`config.mk`:
```
export PLATFORM = asap7
export DESIGN_NAME = fir_gain_cfg_ctrl
export DESIGN_NICKNAME = d
export VERILOG_FILES = /design/src/rtl/fir_gain_pkg.sv /design/src/rtl/fir_quiet_mon.sv /design/src/rtl/fir_gain_cfg_ctrl.sv
export SDC_FILE = /design/constraint.sdc
export NUM_CORES = 1
export LEC_CHECK = 0
export BUFFER_PORTS_ARGS = -buffer_cell BUFx2_ASAP7_75t_R
export CAP_MARGIN = 0
export CORE_UTILIZATION = 35
export CORNER = WC
export DETAILED_ROUTE_END_ITERATION = 10
export PLACE_DENSITY_LB_ADDON = 0.1
export SYNTH_ARGS = -nofsm -noshare
export SYNTH_HDL_FRONTEND = slang
export SYNTH_SLANG_ARGS = --single-unit
```
`constraint.sdc`:
```
# times in ps, capacitances in fF
create_clock -name clk -period 418 [get_ports clk]
set_clock_uncertainty 5 [all_clocks]
set_input_delay 20.9 -clock clk [delete_from_list [all_inputs] [get_ports clk]]
set_output_delay 20.9 -clock clk [all_outputs]
set_load 1 [all_outputs]
```
`src/rtl/fir_gain_pkg.sv`:
```
// fir_gain_pkg: shared widths, flag pipeline depth and sequencer state encoding for the fir_gain path
package fir_gain_pkg;
    localparam int COEBITWIDTH = 16;
    localparam int MANTBITWIDTH = 16;
    localparam int EXPBITWIDTH = 4;
    localparam int FLAG_PIPE_DEPTH = 7;
    typedef enum logic [2:0] {
        ST_IDLE,
        ST_LOAD_EXP,
        ST_LOAD_MANT,
        ST_WAIT_QUIET,
        ST_SYNC,
        ST_ACK
    } cfg_state_t;
endpackage

```
`src/rtl/fir_quiet_mon.sv`:
```
// fir_quiet_mon: saturating flag-free cycle counter that reports when the I/Q datapath has drained
module fir_quiet_mon
    import fir_gain_pkg::*;
#(
    parameter int QUIET_CYCLES = FLAG_PIPE_DEPTH + 1
) (
    input  logic clk,
    input  logic rst,
    input  logic dataI_flag,
    input  logic dataQ_flag,
    output logic quiet
);
    localparam int QW = $clog2(QUIET_CYCLES + 1);
    logic [QW-1:0] qcnt;
    logic          flag;
    assign flag = dataI_flag || dataQ_flag;
    // Count consecutive flag-free cycles, holding once the pipeline depth plus margin is covered
    always_ff @(posedge clk or negedge rst) begin
        if (!rst)
            qcnt <= '0;
        else if (flag)
            qcnt <= '0;
        else if (qcnt != QW'(QUIET_CYCLES))
            qcnt <= qcnt + QW'(1);
    end
    assign quiet = (qcnt == QW'(QUIET_CYCLES)) && !flag;
endmodule

```
`src/rtl/fir_gain_cfg_ctrl.sv`:
```
// fir_gain_cfg_ctrl: shifts a host {exponent, mantissa} update into fir_gain and syncs it once the datapath is quiet
module fir_gain_cfg_ctrl
    import fir_gain_pkg::*;
#(
    parameter int COEBITWIDTH  = fir_gain_pkg::COEBITWIDTH,
    parameter int MANTBITWIDTH = fir_gain_pkg::MANTBITWIDTH,
    parameter int EXPBITWIDTH  = fir_gain_pkg::EXPBITWIDTH,
    parameter int QUIET_CYCLES = FLAG_PIPE_DEPTH + 1,
    parameter int MAX_WAIT     = 1024
) (
    input  logic                    clk,
    input  logic                    rst,
    input  logic                    cfg_req,
    input  logic                    cfg_force,
    input  logic [EXPBITWIDTH-1:0]  cfg_exp,
    input  logic [MANTBITWIDTH-1:0] cfg_mant,
    output logic                    cfg_busy,
    output logic                    cfg_ack,
    output logic                    cfg_timeout,
    output logic [EXPBITWIDTH-1:0]  gain_exp_q,
    output logic [MANTBITWIDTH-1:0] gain_mant_q,
    input  logic                    dataI_flag,
    input  logic                    dataQ_flag,
    output logic                    firgain_indicator,
    output logic [COEBITWIDTH-1:0]  firgain_param,
    output logic                    config_sync
);
    localparam int WW = (MAX_WAIT > 1) ? $clog2(MAX_WAIT) : 1;
    cfg_state_t              state, state_d;
    logic [EXPBITWIDTH-1:0]  exp_s;
    logic [MANTBITWIDTH-1:0] mant_s;
    logic                    force_s;
    logic                    to_m;
    logic [WW-1:0]           wcnt;
    logic                    quiet;
    logic                    wait_done;
    fir_quiet_mon #(.QUIET_CYCLES(QUIET_CYCLES)) u_quiet (
        .clk        (clk),
        .rst        (rst),
        .dataI_flag (dataI_flag),
        .dataQ_flag (dataQ_flag),
        .quiet      (quiet)
    );
    assign wait_done = (wcnt == WW'(MAX_WAIT - 1));
    // Next-state decode; requests are only looked at in IDLE
    always_comb begin
        state_d = state;
        case (state)
            ST_IDLE:       state_d = cfg_req ? ST_LOAD_EXP : ST_IDLE;
            ST_LOAD_EXP:   state_d = ST_LOAD_MANT;
            ST_LOAD_MANT:  state_d = ST_WAIT_QUIET;
            ST_WAIT_QUIET: state_d = (quiet || force_s || wait_done) ? ST_SYNC : ST_WAIT_QUIET;
            ST_SYNC:       state_d = ST_ACK;
            ST_ACK:        state_d = ST_IDLE;
            default:       state_d = ST_IDLE;
        endcase
    end
    // State, shadows, wait counter and Moore outputs registered from the next state
    always_ff @(posedge clk or negedge rst) begin
        if (!rst) begin
            state             <= ST_IDLE;
            exp_s             <= '0;
            mant_s            <= '0;
            force_s           <= 1'b0;
            to_m              <= 1'b0;
            wcnt              <= '0;
            cfg_busy          <= 1'b0;
            cfg_ack           <= 1'b0;
            cfg_timeout       <= 1'b0;
            gain_exp_q        <= '0;
            gain_mant_q       <= '0;
            firgain_indicator <= 1'b0;
            firgain_param     <= '0;
            config_sync       <= 1'b0;
        end else begin
            state <= state_d;
            if (state == ST_IDLE && cfg_req) begin
                exp_s   <= cfg_exp;
                mant_s  <= cfg_mant;
                force_s <= cfg_force;
                to_m    <= 1'b0;
            end
            if (state == ST_WAIT_QUIET && wait_done && !quiet && !force_s)
                to_m <= 1'b1;
            wcnt              <= (state == ST_WAIT_QUIET) ? wcnt + WW'(1) : '0;
            cfg_busy          <= state_d != ST_IDLE;
            cfg_ack           <= state_d == ST_ACK;
            cfg_timeout       <= (state_d == ST_ACK) && to_m;
            firgain_indicator <= (state_d == ST_LOAD_EXP) || (state_d == ST_LOAD_MANT);
            firgain_param     <= (state_d == ST_LOAD_EXP)  ? COEBITWIDTH'(cfg_exp) :
                                 (state_d == ST_LOAD_MANT) ? COEBITWIDTH'(mant_s) : '0;
            config_sync       <= state_d == ST_SYNC;
            if (state_d == ST_SYNC) begin
                gain_exp_q  <= exp_s;
                gain_mant_q <= mant_s;
            end
        end
    end
endmodule

```
* Yosys cells after proc, flatten, opt, wreduce, memory -nomap -nowiden
Cells that the tools add are included.
** Word-level totals
- Register bits after elaboration :: 80
- Latch bits :: 0
- Memory bits (writable) :: 0
- Memory bits (read-only) :: 0
- Input port bits :: 26
- Output and inout port bits :: 41
- Memories kept :: 0
** Operators by class
- Add/sub/neg operators :: 2
- $mul :: 0
- Divide/modulo/power cells :: 0
- Order comparisons :: 0
- Equality and inequality tests :: 11
- Shifts and indexed selects :: 0
- Multiplexer cells :: 10
- Bitwise operators :: 0
- Reduce and logical (&&, ||, !) cells :: 17
** Operator list (count)
- $mux 16 :: 2
- $pmux 3 s5 :: 1
- $add 10x1->10 const B :: 1
- $eq 10x10->1 const B :: 1
- $mux 10 :: 1
- $eq 3x2->1 const B :: 3
- $eq 3x3->1 const B :: 3
- $mux 4 :: 2
- $eq 3x1->1 const B :: 2
- $logic_and 1x1->1 :: 6
- $add 4x1->4 const B :: 1
- $eq 4x4->1 const B :: 1
- $logic_or 1x1->1 :: 4
- $ne 4x4->1 const B :: 1
- $reduce_bool 2->1 :: 2
- $logic_not 1->1 :: 3
- $logic_not 3->1 :: 1
- $mux 1 :: 3
- $mux 3 :: 1
- $reduce_bool 3->1 :: 1

* Longest topological paths before layout
Gate-level depths: netlist of the first run.
- Depth after elaboration :: 10
- Depth in mapped cells :: 5
- Mapped depth without buffers :: 4

* Modules after synthesis
A second synthesis of the first run with hierarchy kept.
** Unflattened totals
- Cells, all modules :: 308
- Area, all modules :: 50.476 sq um
** By module, submodules not included
- fir_gain_cfg_ctrl :: instances 1, cells each 290, area each 47.531 sq um
- fir_quiet_mon :: instances 1, cells each 18, area each 2.945 sq um

* Worst setup path before layout of the first run
Ideal clock, no wire load.
- Path type :: flip-flop to flip-flop
- From :: register wcnt[0]
- To :: register gain_mant_q[10]
- Setup time :: 39.3 ps
- Arrival :: 393.9 ps
- Required time :: 373.7 ps
- Path slack :: -20.2 ps
- Cell stages (with the launch flop) :: 6
- Path buffers :: 1
- Period minus slack after synthesis :: 438.2 ps
- Cell sequence :: DFFASRHQNx1 OR4x2 OR4x2 AO31x2 BUFx12f AOI22x1
** On the way
- Word-level cells in the longest chain between the ends :: 5
** Ends and longest elaborated chain
- start: declaration :: RTL line fir_gain_cfg_ctrl.sv:34 : logic [WW-1:0] wcnt;
- start signal: assignment :: RTL line fir_gain_cfg_ctrl.sv:85 : wcnt <= (state == ST_WAIT_QUIET) ? wcnt + WW'(1) : '0;
- $eq 10x10->1 :: RTL line fir_gain_cfg_ctrl.sv:44 : assign wait_done = (wcnt == WW'(MAX_WAIT - 1));
- $logic_or 1x1->1 :: RTL line fir_gain_cfg_ctrl.sv:52 : ST_WAIT_QUIET: state_d = (quiet || force_s || wait_done) ? ST_SYNC : ST_WAIT_QUIET;
- $mux 3 :: RTL line fir_gain_cfg_ctrl.sv:52
- $pmux 3 s5 :: RTL line fir_gain_cfg_ctrl.sv:48 : case (state)
- $eq 3x3->1 :: RTL line fir_gain_cfg_ctrl.sv:93 : if (state_d == ST_SYNC) begin
- end signal: assignment :: RTL line fir_gain_cfg_ctrl.sv:95 : gain_mant_q <= mant_s;
- end: declaration :: RTL line fir_gain_cfg_ctrl.sv:21 : output logic [MANTBITWIDTH-1:0] gain_mant_q,
Every way passes these cells.
A chain may end at the register's enable or synchronous reset.

* Worst setup path after layout of the first run
- From :: register wcnt[0]
- To :: register gain_mant_q[4]
Same word-level chain as after synthesis.

==> results of run 1 <==
## through the flow
step,TNS [ps],instances,hold WS (ps),area (µm²),util
after floorplan,-390,383,-12.3,54.2,-
after global placement,0,543,52.2,61.7,0.434
after detailed placement,0,543,52.6,61.7,0.434
after CTS,0,621,0.265,68.4,0.480
after global routing,-14.8,628,0.817,68.9,0.484
final,0,628,7.31,68.9,0.484
## cell usage in the layout, fill, tap and decap left out, types with 3 or more instances in the layout
cell	count
DFFASRHQNx1	80
BUFx2	147
BUFx6f	6
AO21x1	19
BUFx3	3
XOR2x2	3
OR3x1	6
TIEHIx1	80
AND3x1	31
NAND2x1	17
OA21x2	3
BUFx4	10
INVx1	48
NOR2x1	32
AND2x2	3
BUFx8	5
OAI21x1	9
AOI22x1	20
## repair_timing
action	in CTS	in global routing
endpoints found under the setup margin	0	17
hold buffers	63	6
endpoints found under the hold margin	88	6
setup buffers	0	1
## flip-flops by register name, summed over array words and instances (netlist names)
name / cells
wcnt: 10
firgain_param: 16
gain_mant_q: 16
exp_s: 4
cfg_busy: 1
cfg_timeout: 1
cfg_ack: 1
mant_s: 16
gain_exp_q: 4
to_m: 1
state: 3
force_s: 1
firgain_indicator: 1
u_quiet.qcnt: 4
config_sync: 1
## report_power, final
part | internal [mW] | switching [mW] | total [mW]
Clock | 0.0641 | 0.0575 | 0.122
Combinational | 0.152 | 0.155 | 0.308
Sequential | 0.252 | 0.0543 | 0.307
Total | 0.468 | 0.267 | 0.736
## layer usage
| metal | up-vias | global-route usage | part of all wire |
|---|---|---|---|
| M7 | - | 0 | 0 |
| M6 | 0 | 0 | 0 |
| M5 | 0 | 0.0278 | 0.040 |
| M4 | 49 | 0.0222 | 0.070 |
| M3 | 159 | 0.132 | 0.49 |
| M2 | 1945 | 0.143 | 0.39 |
| M1 | 1363 | - | - |
## synthesized netlist by cell type
cell and count:
DFFASRHQNx1 80, OR4x2 2, AND3x1 31, OAI21x1 9, OA21x2 3, NOR2x1 32, OR3x1 6, BUFx12f 4
AND4x1 1, AOI22x1 20, AO31x2 1, OR5x2 2, OA211x2 1, OR2x4 1, NAND3x1 1, INVx1 49
AOI21x1 2, AND2x2 3, BUFx2 12, NAND2x1 17, AO21x1 19, OR4x1 1, TIEHIx1 1, OR2x2 1
NAND3x2 1, XOR2x2 3, OAI22x1 1
## worst paths after layout
check / from / end / slack [ps] / cells past startpoint
max: wcnt[0]$_DFF_PN0_ / gain_mant_q[4]$_DFFE_PN0P_ / 5 / 5
min: cfg_mant[6] / mant_s[6]$_DFFE_PN0P_ / 7 / 4
max reg2reg: wcnt[0]$_DFF_PN0_ / gain_mant_q[4]$_DFFE_PN0P_ / 5 / 5
min reg2reg: exp_s[3]$_DFFE_PN0P_ / exp_s[3]$_DFFE_PN0P_ / 77 / 1
max in group asynchronous: rst / firgain_param[12]$_DFF_PN0_ / 315 / 5
min in group asynchronous: rst / exp_s[0]$_DFFE_PN0P_ / 20 / 5
## kinds of logic (layout without fill, tap and decap cells)
logic type / after synthesis / in the layout / synth area share
and+or+nand+nor: 99 / 99 / 0.180
DFF: 80 / 80 / 0.598
buffers and inverters: 65 / 222 / 0.0802
AOI/OAI and AO/OA: 56 / 56 / 0.131
xor gates and xnor gates: 3 / 3 / 0.00949
other: 1 / 80 / 0.000862
## layout make-up
cell class                 count  area share
sequential                    80       0.440
tie                           80      0.0508
clock buffer                  14      0.0265
timing repair buffer         158       0.176
clock inverter                 1     0.00127
tap                           88      0.0373
multi-input combinational    158       0.236
inverter                      49      0.0313
## worst register-to-register path, delay by kind of cell, from the launching register on
family	cells	stage delay (ps)
AOI/OAI and AO/OA	2	74
and+or+nand+nor	2	165
buffers and inverters	1	38
DFF	1	97
==> results.md, run 1 <==
- Result of the run: finished, final reports clean
- Routed vias/inst: 5.60
- Largest net degree at the start of global routing: 58
- Nets: 562
- Multi-input combinational cell area: 16.3 µm²
- Count of final setup violators: 0
- Inserted Diodes: 0
- Time the final worst path needs with I/O delays and setup: 413 ps
- Wire per inst: 1.59 µm
- Weighted congestion at the end of routability-driven global placement: 0.535
- Slew Viols, Final: 0
- Peak VDD IR: 2230 µV
- Setup crit end kind: flip-flop
- Final number of hold-violating endpoints: 0
- Post-route DRC: 0
- Critical Path, Cell by Cell: OR4x2, OR4x2, AO31x2, BUFx6f, AOI22x1
- Routed M3 length: 494 µm
- Total gr overflow: 0
- Pre-antenna DRT Iters: 4
- Die Area: 197 µm²
- Worst slew slack as a fraction of its limit: 0.563
- Most area-consuming cells after synthesis: DFFASRHQNx1 (60%), AOI22x1 (5.7%), NOR2x1 (5.5%)
- Final Routed Wirelength: 999 µm
- Count of different cell masters after synthesis: 27
- Number of max-capacitance violations reported: 0
- Power density over the cells: 10,700 mW/mm²
- Ratio of final minimum period to clock period: 0.987
- DR WL M4: 70 µm
- Most prevalent standard cell on the critical path: OR4x2
- Post-DP HPWL: 701 µm
- Number of clock buffers inserted by TritonCTS: 9
- Worst Setup Path Type: reg2reg
- Required time of the critical path: 472 ps
- Leakage power: 630 nW
- Setup repair after global routing missed its margin: yes
- CTS max path bufs: 2
- Seq cells post-synth: 80
- DRC violation total after the first TritonRoute iteration: 54
- Post-synth design cell area: 50.7 µm²
- Worst-Skew Late Latency: 93 ps
- Layout Area Growth over Synthesis: 35.8%
- Post-route ant nets: 0
- Library cell with the largest summed area after synthesis: DFFASRHQNx1
- Cell family contributing the most delay on the critical path: simple AND/OR/NAND/NOR gates
- Cell at the slowest stage of the critical path: DFFASRHQNx1
- Proportion of layout cells with a drive suffix above 1: 0.356
- Initial core utilization: 0.356
- Share of the synthesized area in the top cell type: 0.598
- Number of global-route vias before repair: 3,403
- Final Worst Setup Slack: 5.41 ps
- Class of the tightest hold or removal check: in2reg
- Worst slack at placement: 12.3 ps
- Post-synthesis instance total: 304
- Sequential Area: 30.3 µm²
- Highest fanout seen on the critical path: 11
- M2 WL: 394 µm
- Combined buffer and inverter count along the critical path: 1
- Data arrival time of the worst path: 467 ps
- Top achievable clock speed: 2420 MHz
- TritonCTS clock tree: built
- Yosys warning count: 1
- Number of inserted filler cells in the final layout: 784
- First-pass GRT wire length: 1620 µm
- Top-level port count: 67
- Tot Pwr: 0.736 mW
- Total routing resource utilization after global routing: 0.0661
- Worst Tran Pin Value: 140 ps
- Clock-pin slew of the registers on the worst-case setup and hold paths: 34 ps
- Fraction of the yosys area taken by sequential cells: 0.598
- # port buffers: 66
- Mean Syn Cell Area: 0.167 µm²
- Die Height: 14.0 µm
- Largest stage delay on the critical path: 97 ps
- CTS H-Tree Depth: 3
- Vias: 3,516
- Row cnt: 44
- Total core area: 142 µm²
- Width of the die: 14.0 µm
- Clock Sinks: 80
- Cell chosen for the clock root: BUFx4
- Startpoint type of the worst setup path: flip-flop
(Power assumes the default switching activity.)
==> run 2, diff against run 1 <==
==> constraint.sdc (replaced) <==
# times in ps, capacitances in fF
create_clock -name clk -period 370 [get_ports clk]
set_clock_uncertainty 5 [all_clocks]
set_input_delay 18.5 -clock clk [delete_from_list [all_inputs] [get_ports clk]]
set_output_delay 18.5 -clock clk [all_outputs]
set_load 1 [all_outputs]
==> run 2 against run 1 <==
Against the previous run:
- the flow now finishes with violations (setup timing)
- routed wire length grew 1.5%
- flip-flop and latch count is the same
- worst hold slack lost 0.97 ps
- utilization grew 0.89 points
- sequential power grew 13%
- critical endpoint is now gain_mant_q[11]$_DFFE_PN0P_
- largest power group unchanged
==> results.md, run 2 (synthesis gave the netlist of run 1 again) <==
- Crit. Startpoint: wcnt[0]$_DFF_PN0_
- FF-to-FF End: gain_mant_q[11]$_DFFE_PN0P_
- Number of cells in the design after placement: 554
- Post-route ant nets: 0
- Total routing resource utilization after global routing: 0.0672
- DRC violation total after the first TritonRoute iteration: 71
- Required time of the critical path: 424 ps
- Final number of hold-violating endpoints: 0
- Clock Sinks: 80
- Most frequent cells in the layout: BUFx2 (161), DFFASRHQNx1 (80), TIEHIx1 (80), INVx1 (48), NOR2x1 (32)
- CTS max path bufs: 2
- DR WL M4: 76 µm
- Vias: 3,619
- Clock-pin slew of the registers on the worst-case setup and hold paths: 36 ps
- Top achievable clock speed: 2460 MHz
- Row cnt: 44
- Critical path capture point: gain_mant_q[11]$_DFFE_PN0P_
- Worst Tran Pin Value: 227 ps
- Layout Area Growth over Synthesis: 38.3%
- Top-level port count: 67
- Setup repair after global routing missed its margin: yes
- Multi-input combinational cell area: 16.3 µm²
- Inserted Diodes: 0
- Largest net degree at the start of global routing: 34
- Wire per inst: 1.57 µm
- Slew Viols, Final: 0
- Start point of the worst hold path: cfg_exp[1]
- Setup crit end kind: flip-flop
- Sw frac: 0.365
- Worst Setup Path Type: reg2reg
- Leakage power: 656 nW
- Register-to-Register Path Depth: 5
- Most common cell after layout, fill and taps aside: BUFx2
- Crit Reg-Reg Startpoint: wcnt[0]$_DFF_PN0_
- Worst slew slack as a fraction of its limit: 0.290
- Class of the tightest hold or removal check: in2reg
- Combinational Power Share: 0.435
- TritonCTS clock tree: built
- CTS H-Tree Depth: 3
- Proportion of layout cells with a drive suffix above 1: 0.375
- Number of inserted filler cells in the final layout: 791
- Die Height: 14.0 µm
- Highest routed metal layer: M5
- Worst-Skew Late Latency: 94 ps
- Reported net switching power: 0.309 mW
- Sequential cell fraction of total power: 0.410
- Cell-internal power: 0.537 mW
- Die Area: 197 µm²
- # port buffers: 66
- Number of max-capacitance violations reported: 0
- First-pass GRT wire length: 1650 µm
- Clock power frac: 0.156
- Number of global-route vias before repair: 3,510
- Final Non-Filler Cells: 645
- Width of the die: 14.0 µm
- Largest regs: firgain_param x16, gain_mant_q x16, mant_s x16
- Cell chosen for the clock root: BUFx4
- Total core area: 142 µm²
- Nets: 579
- Initial core utilization: 0.356
- Count of final setup violators: 26
- Highest fanout seen on the critical path: 10
- Routed M3 length: 513 µm
- Number of clock buffers inserted by TritonCTS: 9
- Weighted congestion at the end of routability-driven global placement: 0.537
- Post-DP HPWL: 716 µm
- Routed vias/inst: 5.61
- Final core area utilization: 0.493
- Final Worst Setup Slack: -36.1 ps
- Peak VDD IR: 2300 µV
- Power density over the cells: 12,100 mW/mm²
- Final Routed Wirelength: 1010 µm
- Post-route DRC: 0
- Result of the run: complete, but fails checks
- Ratio of final minimum period to clock period: 1.10
- R2R setup slack: -36 ps
- Tot Pwr: 0.846 mW
- M2 WL: 390 µm
- Pre-antenna DRT Iters: 3
- Violations in the final reports: setup timing
- Time the final worst path needs with I/O delays and setup: 406 ps
- Startpoint type of the worst setup path: flip-flop
- Worst slack at placement: -32.5 ps
- Total gr overflow: 0
- Data arrival time of the worst path: 460 ps
- Sequential Area: 30.3 µm²
## run 2: changes by cell type in the layout (fill, tap and decap cells not counted)
cell    change
BUFx4       -1
BUFx4f      +1
BUFx2      +14
BUFx10      +2
BUFx8       -5
BUFx6f      +3
BUFx3       +3
## run 2: through the flow
step / hold slack, ps / instance area, µm² / TNS, ps
floorplan: -14.7 / 54.2 / -1490
global placement: 49.2 / 62.6 / -553
detailed placement: 49.4 / 62.6 / -645
CTS: 2.84 / 69.9 / -739
global route: 1.71 / 70.1 / -964
finish: 6.34 / 70.1 / -696
## run 2: how the worst min path moves through the flow
| stage | cells past startpoint | end | slack, ps |
|---|---|---|---|
| finish | 4 | firgain_param[1]$_DFF_PN0_ | 6 |
| global placement | 1 | firgain_param[10]$_DFF_PN0_ | 49 |
| global route | 4 | firgain_param[1]$_DFF_PN0_ | 2 |
| CTS | 5 | cfg_busy$_DFF_PN0_ | 3 |
| floorplan | 0 | cfg_ack$_DFF_PN0_ | -15 |
| detailed placement | 1 | mant_s[10]$_DFFE_PN0P_ | 49 |
## run 2: final cells by class
| cell class | instances | area share |
|---|---|---|
| Tap cell | 88 | 0.0366 |
| Inverter | 49 | 0.0308 |
| Clock inverter | 1 | 0.00125 |
| Tie cell | 80 | 0.0499 |
| Timing Repair Buffer | 175 | 0.193 |
| Sequential cell | 80 | 0.432 |
| Clock buffer | 14 | 0.0239 |
| Multi-Input combinational cell | 158 | 0.232 |
## run 2: worst max-delay path, cell delays in order (launching register included)
cell and delay (ps):
DFFASRHQNx1 98, OR4x2 75, OR4x2 85, AO31x2 43, BUFx6f 39, AOI22x1 25
## run 2: routing by layer
metal / vias to the layer above / track usage
M7: - / 0
M6: 0 / 0
M5: 0 / 0.0212
M4: 48 / 0.0291
M3: 138 / 0.136
M2: 2036 / 0.142
M1: 1397 / -
## run 2: repair_timing
action	4_1_cts	5_1_grt
endpoints found under the setup margin	25	30
hold endpoints to repair	63	1
gates cloned	1	0
setup buffers	2	4
pin swaps	5	1
hold buffers	69	1
resized for setup	8	2
## run 2: power groups by stage
stage	registers [mW]	clock network (mW)	logic, mW
final	0.347	0.132	0.368
after global routing	0.352	0.139	0.392
after CTS	0.348	0.134	0.368
after detailed placement	0.353	0	0.331
after global placement	0.353	0	0.329
after floorplan	0.343	0	0.256
==> run 3, diff against run 2 <==
--- a/config.mk
+++ b/config.mk
@@ -7,10 +7,11 @@
 export LEC_CHECK = 0
 export BUFFER_PORTS_ARGS = -buffer_cell BUFx2_ASAP7_75t_R
 export CAP_MARGIN = 0
-export CORE_UTILIZATION = 35
+export CORE_UTILIZATION = 51
 export CORNER = WC
 export DETAILED_ROUTE_END_ITERATION = 10
 export PLACE_DENSITY_LB_ADDON = 0.1
+export SKIP_LAST_GASP = 1
 export SYNTH_ARGS = -nofsm -noshare
 export SYNTH_HDL_FRONTEND = slang
 export SYNTH_SLANG_ARGS = --single-unit
==> run 3 against run 2 <==
Against the previous run:
- the flow still finishes with violations (setup timing)
- global-route usage rose by 2.0 points
- largest power group unchanged
- worst hold slack improved by 5.0 ps
- maximum frequency is 1.5% lower
- critical path depth is the same
- first-iteration DRC count increased by 49%
- routed wire length down 3.0%
==> results.md, run 3 (synthesis gave the netlist of run 1 again) <==
- Worst slew slack as a fraction of its limit: 0.296
- Die Height: 12.0 µm
- Largest regs: firgain_param x16, gain_mant_q x16, mant_s x16
- Startpoint type of the worst setup path: flip-flop
- Final core area utilization: 0.727
- Final Routed Wirelength: 984 µm
- Total gr overflow: 0
- Number of max-capacitance violations reported: 0
- Critical Path, Cell by Cell: OR4x2, OR4x2, AO31x2, BUFx6f, AOI22x1
- Routed vias/inst: 5.70
- Inserted Diodes: 0
- M2 WL: 333 µm
- Cell family contributing the most delay on the critical path: simple AND/OR/NAND/NOR gates
- Hold depth: 5
- Post-route ant nets: 0
- Class of the tightest hold or removal check: in2reg
- Clock Sinks: 80
- Pre-antenna DRT Iters: 4
- Row cnt: 36
- Worst Setup Path Type: reg2reg
- Most prevalent standard cell on the critical path: OR4x2
- TritonCTS clock tree: built
- Cell at the slowest stage of the critical path: DFFASRHQNx1
- Largest net degree at the start of global routing: 34
- # port buffers: 66
- Setup crit end kind: flip-flop
- WHS Endpoint: mant_s[5]$_DFFE_PN0P_
- Routed M3 length: 530 µm
- R2R setup slack: -42 ps
- Final hold slack: 11.3 ps
- Peak VDD IR: 4380 µV
- Width of the die: 12.0 µm
- DRC violation total after the first TritonRoute iteration: 106
- Register-to-Register Path Depth: 5
- DR WL M4: 84 µm
- Count of final setup violators: 28
- Slew Viols, Final: 0
- Most frequent cells in the layout: BUFx2 (177), DFFASRHQNx1 (80), TIEHIx1 (80), INVx1 (48), NOR2x1 (32)
- Required time of the critical path: 431 ps
- Wire per inst: 1.54 µm
- Violations in the final reports: setup timing
- Setup repair after global routing missed its margin: yes
- Time the final worst path needs with I/O delays and setup: 412 ps
- Ratio of final minimum period to clock period: 1.11
- Final non-filler cell area: 70.2 µm²
- Top achievable clock speed: 2430 MHz
- Vias: 3,650
- Die Area: 143 µm²
- Initial core utilization: 0.525
- Number of global-route vias before repair: 3,536
- Highest fanout seen on the critical path: 6
- CTS H-Tree Depth: 3
- Top-level port count: 67
- Most common cell after layout, fill and taps aside: BUFx2
- Combined buffer and inverter count along the critical path: 1
- Largest stage delay on the critical path: 105 ps
- Worst Tran Pin Value: 225 ps
- Final Worst Setup Slack: -42.3 ps
- Number of clock buffers inserted by TritonCTS: 9
- Final Non-Filler Cells: 640
- Power density over the cells: 11,700 mW/mm²
- Number of inserted filler cells in the final layout: 491
- Weighted congestion at the end of routability-driven global placement: 0.521
- Cell chosen for the clock root: BUFx2
- Placed cell area: 62.4 µm²
- Crit Reg-Reg Startpoint: wcnt[0]$_DFF_PN0_
- Leakage power: 666 nW
- Final number of hold-violating endpoints: 0
- Nets: 589
- Layout Area Growth over Synthesis: 38.5%
- Number of cells in the design after placement: 540
- Worst-Skew Late Latency: 99 ps
- Total routing resource utilization after global routing: 0.0870
- Result of the run: complete, but fails checks
- Setup tns final: -948 ps
- Data arrival time of the worst path: 473 ps
- Post-DP HPWL: 692 µm
- FF-to-FF End: gain_mant_q[1]$_DFFE_PN0P_
- First-pass GRT wire length: 1640 µm
- Post-route DRC: 0
- Start point of the worst hold path: cfg_mant[5]
- CTS max path bufs: 2
- Total core area: 96.6 µm²
- Clock-pin slew of the registers on the worst-case setup and hold paths: 61 ps
- Proportion of layout cells with a drive suffix above 1: 0.387
==> run 3: what timing repair did <==
action / in CTS / in global routing
gates resized for setup: 6 / 3
setup endpoints to repair: 26 / 31
cloned: 0 / 0
setup buffers: 6 / 4
hold endpoints to repair: 65 / 0
hold buffers: 76 / 0
pin swaps: 7 / 12
==> run 3: tightest hold or removal path, stage by stage <==
cell and delay (ps):
BUFx2 23, BUFx2 26, BUFx2 26, AO21x1 29, BUFx2 27
==> run 3: layout make-up <==
| class | count | area, µm² | area share |
|---|---|---|---|
| flip-flops and latches | 80 | 30.3 | 0.432 |
| repair buffers | 185 | 14.3 | 0.204 |
| tie cells | 80 | 3.50 | 0.0498 |
| clock buffers | 13 | 1.31 | 0.0187 |
| inverters | 49 | 2.16 | 0.0307 |
| multi-input cells | 158 | 16.3 | 0.232 |
| well taps | 72 | 2.10 | 0.0299 |
| clock inverters | 3 | 0.262 | 0.00374 |
==> run 3: layer usage <==
layer / up-vias / global-route usage / part of all wire
M7: - / 0 / 0
M6: 0 / 0 / 0
M5: 0 / 0.0296 / 0.037
M4: 44 / 0.0251 / 0.085
M3: 213 / 0.185 / 0.54
M2: 1975 / 0.185 / 0.34
M1: 1418 / - / -
==> run 3: power breakdown <==
group          switching [mW]  leakage (nW)  total [mW]  internal, mW
clock network          0.0672          25.5       0.117        0.0496
registers              0.0626           180       0.347         0.284
logic                   0.179           461       0.359         0.179
==> run 3: how the worst max path moves through the flow <==
| stage | to | start | slack, ps | cells after the start |
|---|---|---|---|---|
| 2_1_floorplan | gain_mant_q[10]$_DFFE_PN0P_ | wcnt[0]$_DFF_PN0_ | -67 | 5 |
| 3_3_place_gp | gain_mant_q[0]$_DFFE_PN0P_ | wcnt[0]$_DFF_PN0_ | -27 | 5 |
| 3_5_place_dp | gain_mant_q[11]$_DFFE_PN0P_ | wcnt[0]$_DFF_PN0_ | -32 | 5 |
| 4_1_cts | gain_mant_q[7]$_DFFE_PN0P_ | wcnt[7]$_DFF_PN0_ | -39 | 5 |
| 5_1_grt | gain_exp_q[0]$_DFFE_PN0P_ | wcnt[0]$_DFF_PN0_ | -49 | 5 |
| 6_report | gain_mant_q[1]$_DFFE_PN0P_ | wcnt[0]$_DFF_PN0_ | -42 | 5 |
==> run 3: per-stage QoR <==
stage / power, mW / setup slack [ps]
global route: 0.857 / -49.5
CTS: 0.822 / -38.6
floorplan: 0.599 / -66.5
global placement: 0.680 / -27.0
detailed placement: 0.685 / -31.5
finish: 0.823 / -42.3
